`config.mk`:
```
export PLATFORM = asap7
export DESIGN_NAME = movement_controller
export DESIGN_NICKNAME = d
export VERILOG_FILES = /design/src/rtl/movement_controller.sv
export SDC_FILE = /design/constraint.sdc
export NUM_CORES = 1
export LEC_CHECK = 0
export BUFFER_PORTS_ARGS = -buffer_cell BUFx2_ASAP7_75t_R
export CAP_MARGIN = 20
export CORE_MARGIN = 1
export CORE_UTILIZATION = 55
export CORNER = TC
export CTS_CLUSTER_SIZE = 14
export DETAILED_ROUTE_END_ITERATION = 12
export PLACE_DENSITY = 0.87
export SLEW_MARGIN = 20
export SYNTH_ARGS = -nofsm -noshare
export SYNTH_HDL_FRONTEND = slang
export SYNTH_SLANG_ARGS = --single-unit
```
`constraint.sdc`:
```
# times in ps, capacitances in fF
create_clock -name clk -period 376 [get_ports clk]
set_input_delay 56.4 -clock clk [delete_from_list [all_inputs] [get_ports clk]]
set_output_delay 56.4 -clock clk [all_outputs]
set_load 2 [all_outputs]
```
`src/rtl/movement_controller.sv`:
```
// Cursor movement sequencer: drives the datapath control code through clear/step/draw passes.
// Optional feature macro: DIAGONAL_EN (one pass issues both a horizontal and a vertical step).
module movement_controller #(
    parameter int unsigned TICK_DIV = 833333,
    parameter int unsigned CNT_W    = 20,
    parameter int unsigned WDOG     = 64
) (
    input  logic       clk,
    input  logic       reset_n,
    input  logic       btn_left,
    input  logic       btn_right,
    input  logic       btn_up,
    input  logic       btn_down,
    input  logic       draw_done,
    output logic [3:0] control,
    output logic       busy,
    output logic       frame_tick,
    output logic       wdog_err
);

    localparam int unsigned WD_W = $clog2(WDOG + 1);

    typedef enum logic [3:0] {
        StPrehold = 4'b0100,
        StHold    = 4'b0000,
        StClear   = 4'b0001,
        StLeft    = 4'b0011,
        StRight   = 4'b0010,
        StDown    = 4'b0110,
        StUp      = 4'b0111,
        StDraw    = 4'b0101
    } state_e;

    state_e           state_q, state_d;
    logic [CNT_W-1:0] tick_cnt_q, tick_cnt_d;
    logic [WD_W-1:0]  wdog_cnt_q, wdog_cnt_d;
    logic [3:0]       dir_q, dir_d;  // {up, down, left, right}
    logic             done_q, busy_q, wdog_err_q, wdog_err_d;
    logic             done_rise, h_req, v_req, live_h, live_v, wdog_expired;
    state_e           h_step, v_step;

    assign frame_tick   = (tick_cnt_q == CNT_W'(TICK_DIV - 1));
    assign tick_cnt_d   = frame_tick ? '0 : tick_cnt_q + CNT_W'(1);
    assign done_rise    = draw_done & ~done_q;
    assign h_req        = dir_q[1] ^ dir_q[0];
    assign v_req        = dir_q[3] ^ dir_q[2];
    assign live_h       = btn_left ^ btn_right;
    assign live_v       = btn_up ^ btn_down;
    assign h_step       = dir_q[0] ? StRight : StLeft;
    assign v_step       = dir_q[2] ? StDown : StUp;
    assign wdog_expired = (wdog_cnt_q == WD_W'(WDOG - 1));

    always_comb begin
        state_d    = state_q;
        dir_d      = dir_q;
        wdog_err_d = wdog_err_q;
        unique case (state_q)
            StPrehold: state_d = StClear;
            StHold: begin
                if (frame_tick) begin
                    dir_d = {btn_up, btn_down, btn_left, btn_right};
                    if (live_h || live_v) state_d = StClear;
                end
            end
            StClear: begin
                if (done_rise) begin
                    if (h_req)      state_d = h_step;
                    else if (v_req) state_d = v_step;
                    else            state_d = StDraw;
                end else if (wdog_expired) begin
                    state_d    = StHold;
                    wdog_err_d = 1'b1;
                    dir_d      = '0;
                end
            end
            StLeft, StRight: begin
`ifdef DIAGONAL_EN
                state_d = v_req ? v_step : StDraw;
`else
                state_d = StDraw;
`endif
            end
            StUp, StDown: state_d = StDraw;
            StDraw: begin
                if (done_rise) begin
                    state_d = StHold;
                end else if (wdog_expired) begin
                    state_d    = StHold;
                    wdog_err_d = 1'b1;
                    dir_d      = '0;
                end
            end
            default: state_d = StPrehold;
        endcase
    end

    // Watchdog restarts on every state change, so entering CLEAR or DRAW starts from zero.
    always_comb begin
        wdog_cnt_d = wdog_cnt_q;
        if (state_d != state_q) begin
            wdog_cnt_d = '0;
        end else if (state_q == StClear || state_q == StDraw) begin
            wdog_cnt_d = wdog_cnt_q + WD_W'(1);
        end
    end

    always_ff @(posedge clk or negedge reset_n) begin
        if (!reset_n) begin
            state_q    <= StPrehold;
            tick_cnt_q <= '0;
            wdog_cnt_q <= '0;
            dir_q      <= '0;
            done_q     <= 1'b0;
            busy_q     <= 1'b1;
            wdog_err_q <= 1'b0;
        end else begin
            state_q    <= state_d;
            tick_cnt_q <= tick_cnt_d;
            wdog_cnt_q <= wdog_cnt_d;
            dir_q      <= dir_d;
            done_q     <= draw_done;
            busy_q     <= (state_d != StHold);
            wdog_err_q <= wdog_err_d;
        end
    end

    assign control  = state_q;
    assign busy     = busy_q;
    assign wdog_err = wdog_err_q;

endmodule

```
==> parameters.txt, run 1 <==
Parameter                              Value

Floorplan
  Number of core rows ... 27
  Initial standard-cell utilization of the core ... 56.7%
  Core footprint ... 54.3 um2
  Area of the die ... 89.9 um2
  Die X ... 9.48 um
  Die height ... 9.48 um
  I/O pins ... 14

Global routing
  Total Routing Usage GR ... 7.50%
  Wire length of the first global-routing pass ... 874 um
  Maximum number of pins on one net before global-route repair ... 38
  Remaining global-route overflow ... 0
  Via count of the first global-routing pass ... 2023

Clock tree
  CTS tree ... done
  CTS clk-pin slew, worst paths ... 33 ps
  Library cell used as clock root buffer ... BUFx2_ASAP7_75t_R
  Number of clock sinks ... 37
  Max Root-Sink Buffers ... 2
  Worst-skew pair later-pin latency ... 52 ps
  CTS hold repair buffers ... 0
  Setup fix buffers added after clock tree synthesis ... 0
  CTS Buf Count ... 5
  Post-CTS Resized ... 0
  Level count of the clock H-tree ... 2

Timing
  Shortest period the worst path allows ... 347 ps
  Aggregate negative setup slack ... 0 ps
  Unrepaired setup endpoints after global routing ... false
  Fmax ... 2.88 GHz
  Maximum clock skew at final layout ... 4.62 ps
  Total count of max-transition violations in the final report ... 0
  Worst-Margin Slew ... 171 ps
  Hold Vio Cnt, Final ... 0
  Crit share post-route ... 92.2%
  Setup violations, final ... 0
  Headroom to the max-slew limit ... 46.5%

Setup path
  Minimum setup slack among reg-to-reg paths ... 29 ps
  Data required time at the worst endpoint ... 412 ps
  Depth of the worst register-to-register path ... 6
  Worst reg2reg path endpoint ... tick_cnt_q[19]
  Type of element capturing the critical path ... flop
  Crit Path Class ... flop to flop
  Data arrival time of the critical path ... 383 ps
  Crit path launch type ... flop
  Biggest fanout along the worst timing path ... 5
  RR Startpoint ... tick_cnt_q[4]

Finish
  Final #Nets ... 281
  Layout area overhead ... 17.0%
  Number of standard cells in the final layout excluding fillers ... 329
  Number of filler cells placed in the layout ... 280
  Final antenna diode count ... 0
  Fin util ... 66.3%
  Layout cell share with drive strength beyond 1 ... 28.0%
  Storage element area ... 14.0 um2
  Area occupied by multi-input gates ... 15.1 um2

Pwr
  Fraction of power consumed by the clock network ... 23.1%
  Maximum VDD drop ... 1.54 mV
  Relative contribution of combinational cells to total power ... 35.8%
  PwrDens ... 6900 mW/mm2
  Switching power total ... 94.3 uW
  Relative contribution of sequential cells to total power ... 41.1%
  Internal ... 154 uW
  Switching portion of total power ... 37.9%
  Cell leakage power ... 0.0267 uW

Routing
  Avg Vias per Cell ... 6.52
  Routed length on M4 ... 48 um
  Post-detailed-route wirelength per cell ... 1.55 um
  Routed length on M3 ... 268 um
  Total detailed-routing wirelength ... 510 um
  Number of DRC violations after detailed routing ... 0
  Count of antenna-violating nets left after detailed routing ... 0
  Detailed-routing wirelength on M2 ... 182 um
  Drt first-iter violations ... 22
  Iteration count of the initial detailed-routing pass ... 3
  Vias after detailed routing ... 2144

Min path
  HP Start ... draw_done
  Sink of the worst hold path ... done_q
  Depth of the worst hold-timing path ... 2
  Path category of the worst min-delay check ... input pin to flop

Yosys
  Sequential-to-total area share from yosys stat ... 45.5%
  Biggest area consumer among synthesized cells ... DFFASRHQNx1_ASAP7_75t_R
  Fraction of synthesis flops using an asynchronous set or reset pin ... 100%
  Synthesized netlist cell count ... 212
  Synth Area per Inst ... 0.145 um2
  Count of distinct cell types in the synthesized netlist ... 27
  Area share of the largest cell type after synthesis ... 45.5%
  Syn. warnings ... 1
  Cell types occupying the most area after synthesis ... DFFASRHQNx1_ASAP7_75t_R (46%), XOR2x2_ASAP7_75t_R (5.7%), NAND2x1_ASAP7_75t_R (4.5%)
  Prevailing post-synth register cell ... DFFASRHQNx1_ASAP7_75t_R
  Post-synthesis instance area ... 30.8 um2
  Register bit total from synthesis ... 37

Outcome
  Outcome ... finished, final reports clean

Placement
  Cell total after placement ... 320
  Dpl hpwl ... 394 um
  Final weighted congestion of routability-driven global placement ... 0.534
  Port Buffers ... 12

Run
  Maxcap violations ... 0
sequential cells by signal (all words and copies together), names as in the netlist:
| name | cells |
|---|---|
| control | 3 |
| busy | 1 |
| done_q | 1 |
| tick_cnt_q | 20 |
| wdog_err | 1 |
| wdog_cnt_q | 7 |
| dir_q | 4 |
how the worst max path moves through the flow:
stage,startpoint,endpoint,slack (ps),cells after the start
2_1_floorplan,tick_cnt_q[0],tick_cnt_q[19],21,7
3_3_place_gp,tick_cnt_q[4],tick_cnt_q[19],40,6
3_5_place_dp,tick_cnt_q[4],tick_cnt_q[19],37,6
4_1_cts,tick_cnt_q[5],frame_tick,29,6
5_1_grt,tick_cnt_q[5],frame_tick,19,6
6_report,tick_cnt_q[4],tick_cnt_q[19],29,6
cells by family (layout without fill, tap and decap cells):
family,after synthesis,count (layout),share of synthesized area (%)
buffers and inverters,30,57,5.07
DFF,37,37,45.5
xor gates and xnor gates,16,16,8.33
and+or+nand+nor,96,96,28.9
other,2,38,0.284
AOI/OAI and AO/OA,31,31,11.8
critical path, cell delays in order, from the launching register on:
cell,delay (ps)
DFFASRHQNx1_ASAP7_75t_R,80
OR5x1_ASAP7_75t_R,52
OR4x1_ASAP7_75t_R,55
OR4x1_ASAP7_75t_R,56
OR5x1_ASAP7_75t_R,58
INVx1_ASAP7_75t_R,12
AO21x1_ASAP7_75t_R,19
layer usage:
metal | global-route usage, % | part of all wire [%] | vias to the layer above
M1 | - | - | 812
M2 | 16.0 | 36 | 1195
M6 | 0 | 0 | 0
M7 | 0 | 0 | -
M5 | 1.87 | 2.4 | 0
M4 | 2.16 | 9.4 | 13
M3 | 16.3 | 53 | 124
layout by cell type (no fill, tap or decap):
cell type                 n
AO32x1_ASAP7_75t_R        4
NOR2x1_ASAP7_75t_R       11
TIEHIx1_ASAP7_75t_R      37
AOI21x1_ASAP7_75t_R       1
OR2x2_ASAP7_75t_R         8
OR3x1_ASAP7_75t_R        11
TIELOx1_ASAP7_75t_R       1
NAND2x1_ASAP7_75t_R      16
AND5x1_ASAP7_75t_R        2
OR5x1_ASAP7_75t_R         5
BUFx3_ASAP7_75t_R        12
OA211x2_ASAP7_75t_R       2
XNOR2x2_ASAP7_75t_R       5
XOR2x2_ASAP7_75t_R       11
BUFx2_ASAP7_75t_R        21
INVx1_ASAP7_75t_R        24
AO31x2_ASAP7_75t_R        2
DFFASRHQNx1_ASAP7_75t_R  37
OA21x2_ASAP7_75t_R        3
OA31x2_ASAP7_75t_R        1
OAI21x1_ASAP7_75t_R       9
NOR3x1_ASAP7_75t_R        1
OR4x1_ASAP7_75t_R         8
AND3x1_ASAP7_75t_R       14
AO21x1_ASAP7_75t_R        9
AND2x2_ASAP7_75t_R       12
AND4x1_ASAP7_75t_R        8
synth_stat cells, types with 8 or more instances:
master / instances
AND2x2_ASAP7_75t_R: 12
AND3x1_ASAP7_75t_R: 14
AND4x1_ASAP7_75t_R: 8
AO21x1_ASAP7_75t_R: 9
DFFASRHQNx1_ASAP7_75t_R: 37
INVx1_ASAP7_75t_R: 24
NAND2x1_ASAP7_75t_R: 16
NOR2x1_ASAP7_75t_R: 11
OAI21x1_ASAP7_75t_R: 9
OR2x2_ASAP7_75t_R: 8
OR3x1_ASAP7_75t_R: 11
OR4x1_ASAP7_75t_R: 8
XOR2x2_ASAP7_75t_R: 11
power by group through the flow:
| stage | clock (uW) | combinational (uW) | sequential, uW |
|---|---|---|---|
| final | 57.4 | 89.0 | 102 |
| after global routing | 60.0 | 92.8 | 103 |
| after CTS | 57.7 | 88.4 | 102 |
| after detailed placement | 0 | 88.0 | 105 |
| after global placement | 0 | 86.4 | 105 |
| after floorplan | 0 | 72.6 | 102 |
cell type report:
class / count / share of cell area, %
tap: 54 / 4.37
multi-input combinational: 143 / 42.0
inverter: 24 / 2.91
sequential: 37 / 38.9
timing repair buffer: 25 / 5.55
tie: 38 / 4.62
clock buffer: 8 / 1.62
stage by stage:
step	setup WS, ps	area [um2]	hold WS, ps	total power, uW
2_1_floorplan	21.4	32.4	29.7	175
3_3_place_gp	40.0	35.4	64.0	191
3_5_place_dp	37.3	35.4	64.6	193
4_1_cts	28.5	35.9	1.75	248
5_1_grt	19.0	36.0	15.8	256
6_report	29.2	36.0	19.3	249
No activity file was read; power rests on OpenSTA's default activity.
==> run 2: changes to the inputs <==
- CTS_BUF_LIST: not set -> BUFx16f_ASAP7_75t_R
==> run 2 against run 1 <==
Sequential cell count stayed put. Maximum frequency is 1.0% higher. Register-to-register slack better by 3 ps.
==> parameters.txt, run 2 (synthesis results as in run 1) <==
Parameter                              Value

Outcome
  Outcome ... finished, final reports clean

Finish
  Layout area overhead ... 20.5%
  Largest register FFs ... 20
  Highest-count cells in the layout ignoring fill and taps ... DFFASRHQNx1_ASAP7_75t_R (37), TIEHIx1_ASAP7_75t_R (37), INVx1_ASAP7_75t_R (27), NAND2x1_ASAP7_75t_R (16), AND3x1_ASAP7_75t_R (14)
  Final #Nets ... 280
  Top flop regs ... tick_cnt_q (20), wdog_cnt_q (7), dir_q (4)
  Layout cell share with drive strength beyond 1 ... 26.6%
  Post-route design area ... 37.1 um2
  Fin util ... 68.3%
  Final antenna diode count ... 0
  Register with the most flip-flops ... tick_cnt_q
  Number of filler cells placed in the layout ... 273

Min path
  Path category of the worst min-delay check ... input pin to flop
  Sink of the worst hold path ... done_q
  HP Start ... draw_done
  Depth of the worst hold-timing path ... 1

Clock tree
  CTS Buf Count ... 5
  CTS tree ... done
  CTS hold repair buffers ... 0
  Level count of the clock H-tree ... 2
  Setup fix buffers added after clock tree synthesis ... 0
  CTS clk-pin slew, worst paths ... 10 ps
  Library cell used as clock root buffer ... BUFx16f_ASAP7_75t_R
  Max Root-Sink Buffers ... 2
  Worst-skew pair later-pin latency ... 40 ps
  Number of clock sinks ... 37
  Post-CTS Resized ... 0

Routing
  Total detailed-routing wirelength ... 519 um
  Drt first-iter violations ... 26
  Detailed-routing wirelength on M2 ... 174 um
  Iteration count of the initial detailed-routing pass ... 4
  Post-detailed-route wirelength per cell ... 1.58 um
  Number of DRC violations after detailed routing ... 0
  Routed length on M4 ... 52 um
  Count of antenna-violating nets left after detailed routing ... 0
  Avg Vias per Cell ... 6.53
  Vias after detailed routing ... 2141
  Routed length on M3 ... 276 um

Global routing
  Via count of the first global-routing pass ... 2065
  Wire length of the first global-routing pass ... 898 um
  Maximum number of pins on one net before global-route repair ... 38
  Total Routing Usage GR ... 7.82%
  Remaining global-route overflow ... 0

Timing
  Shortest period the worst path allows ... 343 ps
  Fmax ... 2.91 GHz
  Crit share post-route ... 91.3%
  Total count of max-transition violations in the final report ... 0
  Headroom to the max-slew limit ... 47.8%
  Hold Vio Cnt, Final ... 0
  Unrepaired setup endpoints after global routing ... false
  Setup violations, final ... 0
  Maximum clock skew at final layout ... 2.29 ps
  Aggregate negative setup slack ... 0 ps
  Worst-Margin Slew ... 167 ps

Pwr
  Switching power total ... 104 uW
  Final total power ... 332 uW
  Maximum VDD drop ... 2.95 mV
  Relative contribution of sequential cells to total power ... 31.3%
  Relative contribution of combinational cells to total power ... 26.9%
  Fraction of power consumed by the clock network ... 41.9%
  Switching portion of total power ... 31.4%
  Internal ... 227 uW
  Cell leakage power ... 0.0288 uW
  PwrDens ... 8940 mW/mm2

Floorplan
  Core footprint ... 54.3 um2
  Number of core rows ... 27
  Die X ... 9.48 um
  I/O pins ... 14
  Die height ... 9.48 um
  Initial standard-cell utilization of the core ... 56.7%
  Area of the die ... 89.9 um2

Placement
  Cell area after placement ... 35.4 um2
  Port Buffers ... 12
  Dpl hpwl ... 394 um
  Final weighted congestion of routability-driven global placement ... 0.534

Setup path
  Minimum setup slack among reg-to-reg paths ... 33 ps
  Crit Path Class ... flop to flop
  Crit path launch type ... flop
  RR Startpoint ... tick_cnt_q[4]
  Biggest fanout along the worst timing path ... 5
  Data arrival time of the critical path ... 376 ps
  Data required time at the worst endpoint ... 408 ps
  Depth of the worst register-to-register path ... 6
  Type of element capturing the critical path ... flop
  Worst reg2reg path endpoint ... tick_cnt_q[19]

Run
  Maxcap violations ... 0
==> run 2: stage by stage <==
step	hold WS, ps	setup WS [ps]	instances
6_report	22.0	32.7	328
5_1_grt	20.8	25.3	328
4_1_cts	21.9	34.9	328
3_5_place_dp	64.6	37.3	320
3_3_place_gp	64.0	40.0	320
2_1_floorplan	29.7	21.4	248
==> run 2: how the worst max path moves through the flow <==
stage          depth (start not counted)              to     startpoint  slack [ps]
2_1_floorplan                          7  tick_cnt_q[19]  tick_cnt_q[0]          21
3_3_place_gp                           6  tick_cnt_q[19]  tick_cnt_q[4]          40
3_5_place_dp                           6  tick_cnt_q[19]  tick_cnt_q[4]          37
4_1_cts                                6  tick_cnt_q[19]  tick_cnt_q[4]          35
5_1_grt                                6  tick_cnt_q[19]  tick_cnt_q[4]          25
6_report                               6  tick_cnt_q[19]  tick_cnt_q[4]          33
==> run 2: power groups by stage <==
stage | Sequential (uW) | Clock, uW | Combinational [uW]
after floorplan | 102 | 0 | 72.6
after global placement | 105 | 0 | 86.4
after detailed placement | 105 | 0 | 88.0
after CTS | 104 | 140 | 88.4
after global routing | 105 | 143 | 92.7
final | 104 | 139 | 89.0
==> run 2: layout make-up <==
class	instances	area (um2)	share of cell area (%)
clock inverter	3	0.131	0.354
multi-input combinational	143	15.1	40.8
inverter	24	1.05	2.83
sequential	37	14.0	37.8
timing repair buffer	24	1.92	5.19
tie	38	1.66	4.48
clock buffer	5	1.60	4.32
tap	54	1.57	4.25
==> run 2: metal layers <==
metal / vias to the layer above / part of all wire [%] / GRT usage [%]
M5: 0 / 2.9 / 2.45
M3: 139 / 53 / 16.9
M6: 0 / 0 / 0
M4: 20 / 10 / 2.16
M1: 810 / - / -
M7: - / 0 / 0
M2: 1172 / 34 / 16.5
==> run 2: critical path, stage by stage (launching register included) <==
cell	delay, ps
DFFASRHQNx1_ASAP7_75t_R	73
OR5x1_ASAP7_75t_R	52
OR4x1_ASAP7_75t_R	54
OR4x1_ASAP7_75t_R	55
OR5x1_ASAP7_75t_R	57
AND3x1_ASAP7_75t_R	22
AO21x1_ASAP7_75t_R	21
==> run 3: changes to the inputs <==
- PLACE_DENSITY: 0.87 -> 0.75
==> run 3 against run 2 <==
First-iteration DRC count increased by 15%. Total power increased by 0.41%. Die area unchanged. Clock-buffer cell count unchanged. Worst setup slack got worse by 1.3 ps. Via count decreased by 3.3%. Combinational power decreased by 1%. Critical path depth unchanged. Sequential power about the same. Sequential share of layout area about the same. Critical path type unchanged.
==> parameters.txt, run 3 (synthesis results as in run 1) <==
Parameter                              Value

Floorplan
  Number of core rows ... 27
  Die height ... 9.48 um
  Initial standard-cell utilization of the core ... 56.7%
  Area of the die ... 89.9 um2
  Core footprint ... 54.3 um2
  I/O pins ... 14
  Die X ... 9.48 um

Timing
  Headroom to the max-slew limit ... 48.0%
  Maximum clock skew at final layout ... 2.82 ps
  Worst-Margin Slew ... 166 ps
  Crit share post-route ... 91.7%
  Setup violations, final ... 0
  Fmax ... 2.90 GHz
  Aggregate negative setup slack ... 0 ps
  Shortest period the worst path allows ... 345 ps
  Hold Vio Cnt, Final ... 0
  Unrepaired setup endpoints after global routing ... false
  Total count of max-transition violations in the final report ... 0

Clock tree
  Post-CTS Resized ... 0
  CTS Buf Count ... 5
  CTS tree ... done
  CTS hold repair buffers ... 0
  Setup fix buffers added after clock tree synthesis ... 0
  Worst-skew pair later-pin latency ... 40 ps
  Level count of the clock H-tree ... 2
  Number of clock sinks ... 37
  Max Root-Sink Buffers ... 2
  Library cell used as clock root buffer ... BUFx16f_ASAP7_75t_R
  CTS clk-pin slew, worst paths ... 10 ps

Min path
  Path category of the worst min-delay check ... input pin to flop
  Depth of the worst hold-timing path ... 1

Routing
  Number of DRC violations after detailed routing ... 0
  Iteration count of the initial detailed-routing pass ... 4
  Vias after detailed routing ... 2071
  Avg Vias per Cell ... 6.31
  Total detailed-routing wirelength ... 501 um
  Count of antenna-violating nets left after detailed routing ... 0
  Post-detailed-route wirelength per cell ... 1.53 um
  Drt first-iter violations ... 30

Setup path
  Depth of the worst register-to-register path ... 6
  Crit path launch type ... flop
  Data arrival time of the critical path ... 377 ps
  Biggest fanout along the worst timing path ... 5
  Type of element capturing the critical path ... flop
  Data required time at the worst endpoint ... 408 ps
  Crit Path Class ... flop to flop

Global routing
  Maximum number of pins on one net before global-route repair ... 38
  Via count of the first global-routing pass ... 1945
  Wire length of the first global-routing pass ... 853 um
  Total Routing Usage GR ... 7.44%
  Remaining global-route overflow ... 0

Finish
  Largest register FFs ... 20
  Final #Nets ... 280
  Post-route design area ... 37.1 um2
  Register with the most flip-flops ... tick_cnt_q
  Final antenna diode count ... 0
  Top flop regs ... tick_cnt_q (20), wdog_cnt_q (7), dir_q (4)
  Layout cell share with drive strength beyond 1 ... 27.4%
  Highest-count cells in the layout ignoring fill and taps ... DFFASRHQNx1_ASAP7_75t_R (37), TIEHIx1_ASAP7_75t_R (37), INVx1_ASAP7_75t_R (25), NAND2x1_ASAP7_75t_R (16), AND3x1_ASAP7_75t_R (14)
  Layout area overhead ... 20.6%

Placement
  Cell area after placement ... 35.4 um2
  Dpl hpwl ... 387 um
  Final weighted congestion of routability-driven global placement ... 0.535
  Port Buffers ... 12

Pwr
  Cell leakage power ... 0.0288 uW
  Maximum VDD drop ... 2.76 mV
  PwrDens ... 8970 mW/mm2

Outcome
  Outcome ... finished, final reports clean

Run
  Maxcap violations ... 0
run 3: worst paths after layout:
path | from | to | slack, ps
min in group asynchronous | reset_n | tick_cnt_q[5] | 45
worst max-delay path | tick_cnt_q[4] | tick_cnt_q[19] | 31
max in group asynchronous | reset_n | control[2] | 254
worst min register to register | wdog_err | wdog_err | 72
worst max register to register | tick_cnt_q[4] | tick_cnt_q[19] | 31
worst min-delay path | draw_done | done_q | 22
run 3: metrics by stage:
| step | setup slack (ps) | instances | util (%) | total power (uW) | hold WS (ps) |
|---|---|---|---|---|---|
| 6_report | 31.3 | 328 | 68.4 | 333 | 21.6 |
| 5_1_grt | 24.1 | 328 | 68.4 | 341 | 21.1 |
| 4_1_cts | 32.9 | 328 | 68.4 | 333 | 21.9 |
| 3_5_place_dp | 35.8 | 320 | 65.1 | 192 | 64.3 |
| 3_3_place_gp | 39.6 | 320 | 65.1 | 191 | 64.1 |
| 2_1_floorplan | 21.4 | 248 | - | 175 | 29.7 |
run 3: where the power goes:
group          internal, uW  leakage (uW)  switching, uW
Sequential             92.0       0.00590           11.5
Combinational          42.3        0.0202           45.5
Clock                  93.8       0.00271           47.8
run 3: routing by layer:
metal	wire length [um]	track usage, %	up-vias
M2	180	15.0	1143
M3	260	16.1	101
M5	19	2.88	0
M7	0	0	-
M1	-	-	810
M4	41	2.20	17
M6	0	0	0
run 3: critical path, cell delays in order (launching register included):
cell and delay, ps:
DFFASRHQNx1_ASAP7_75t_R 73, OR5x1_ASAP7_75t_R 51, OR4x1_ASAP7_75t_R 54, OR4x1_ASAP7_75t_R 56, OR5x1_ASAP7_75t_R 58, AND3x1_ASAP7_75t_R 22, AO21x1_ASAP7_75t_R 21
run 3: cell type report:
cell class              count  area, um2
multi-input cells         143       15.1
flip-flops and latches     37       14.0
well taps                  54       1.57
fillers                   307       17.2
inverters                  24       1.05
tie cells                  38       1.66
clock buffers               5       1.60
repair buffers             24       1.92
clock inverters             3      0.175
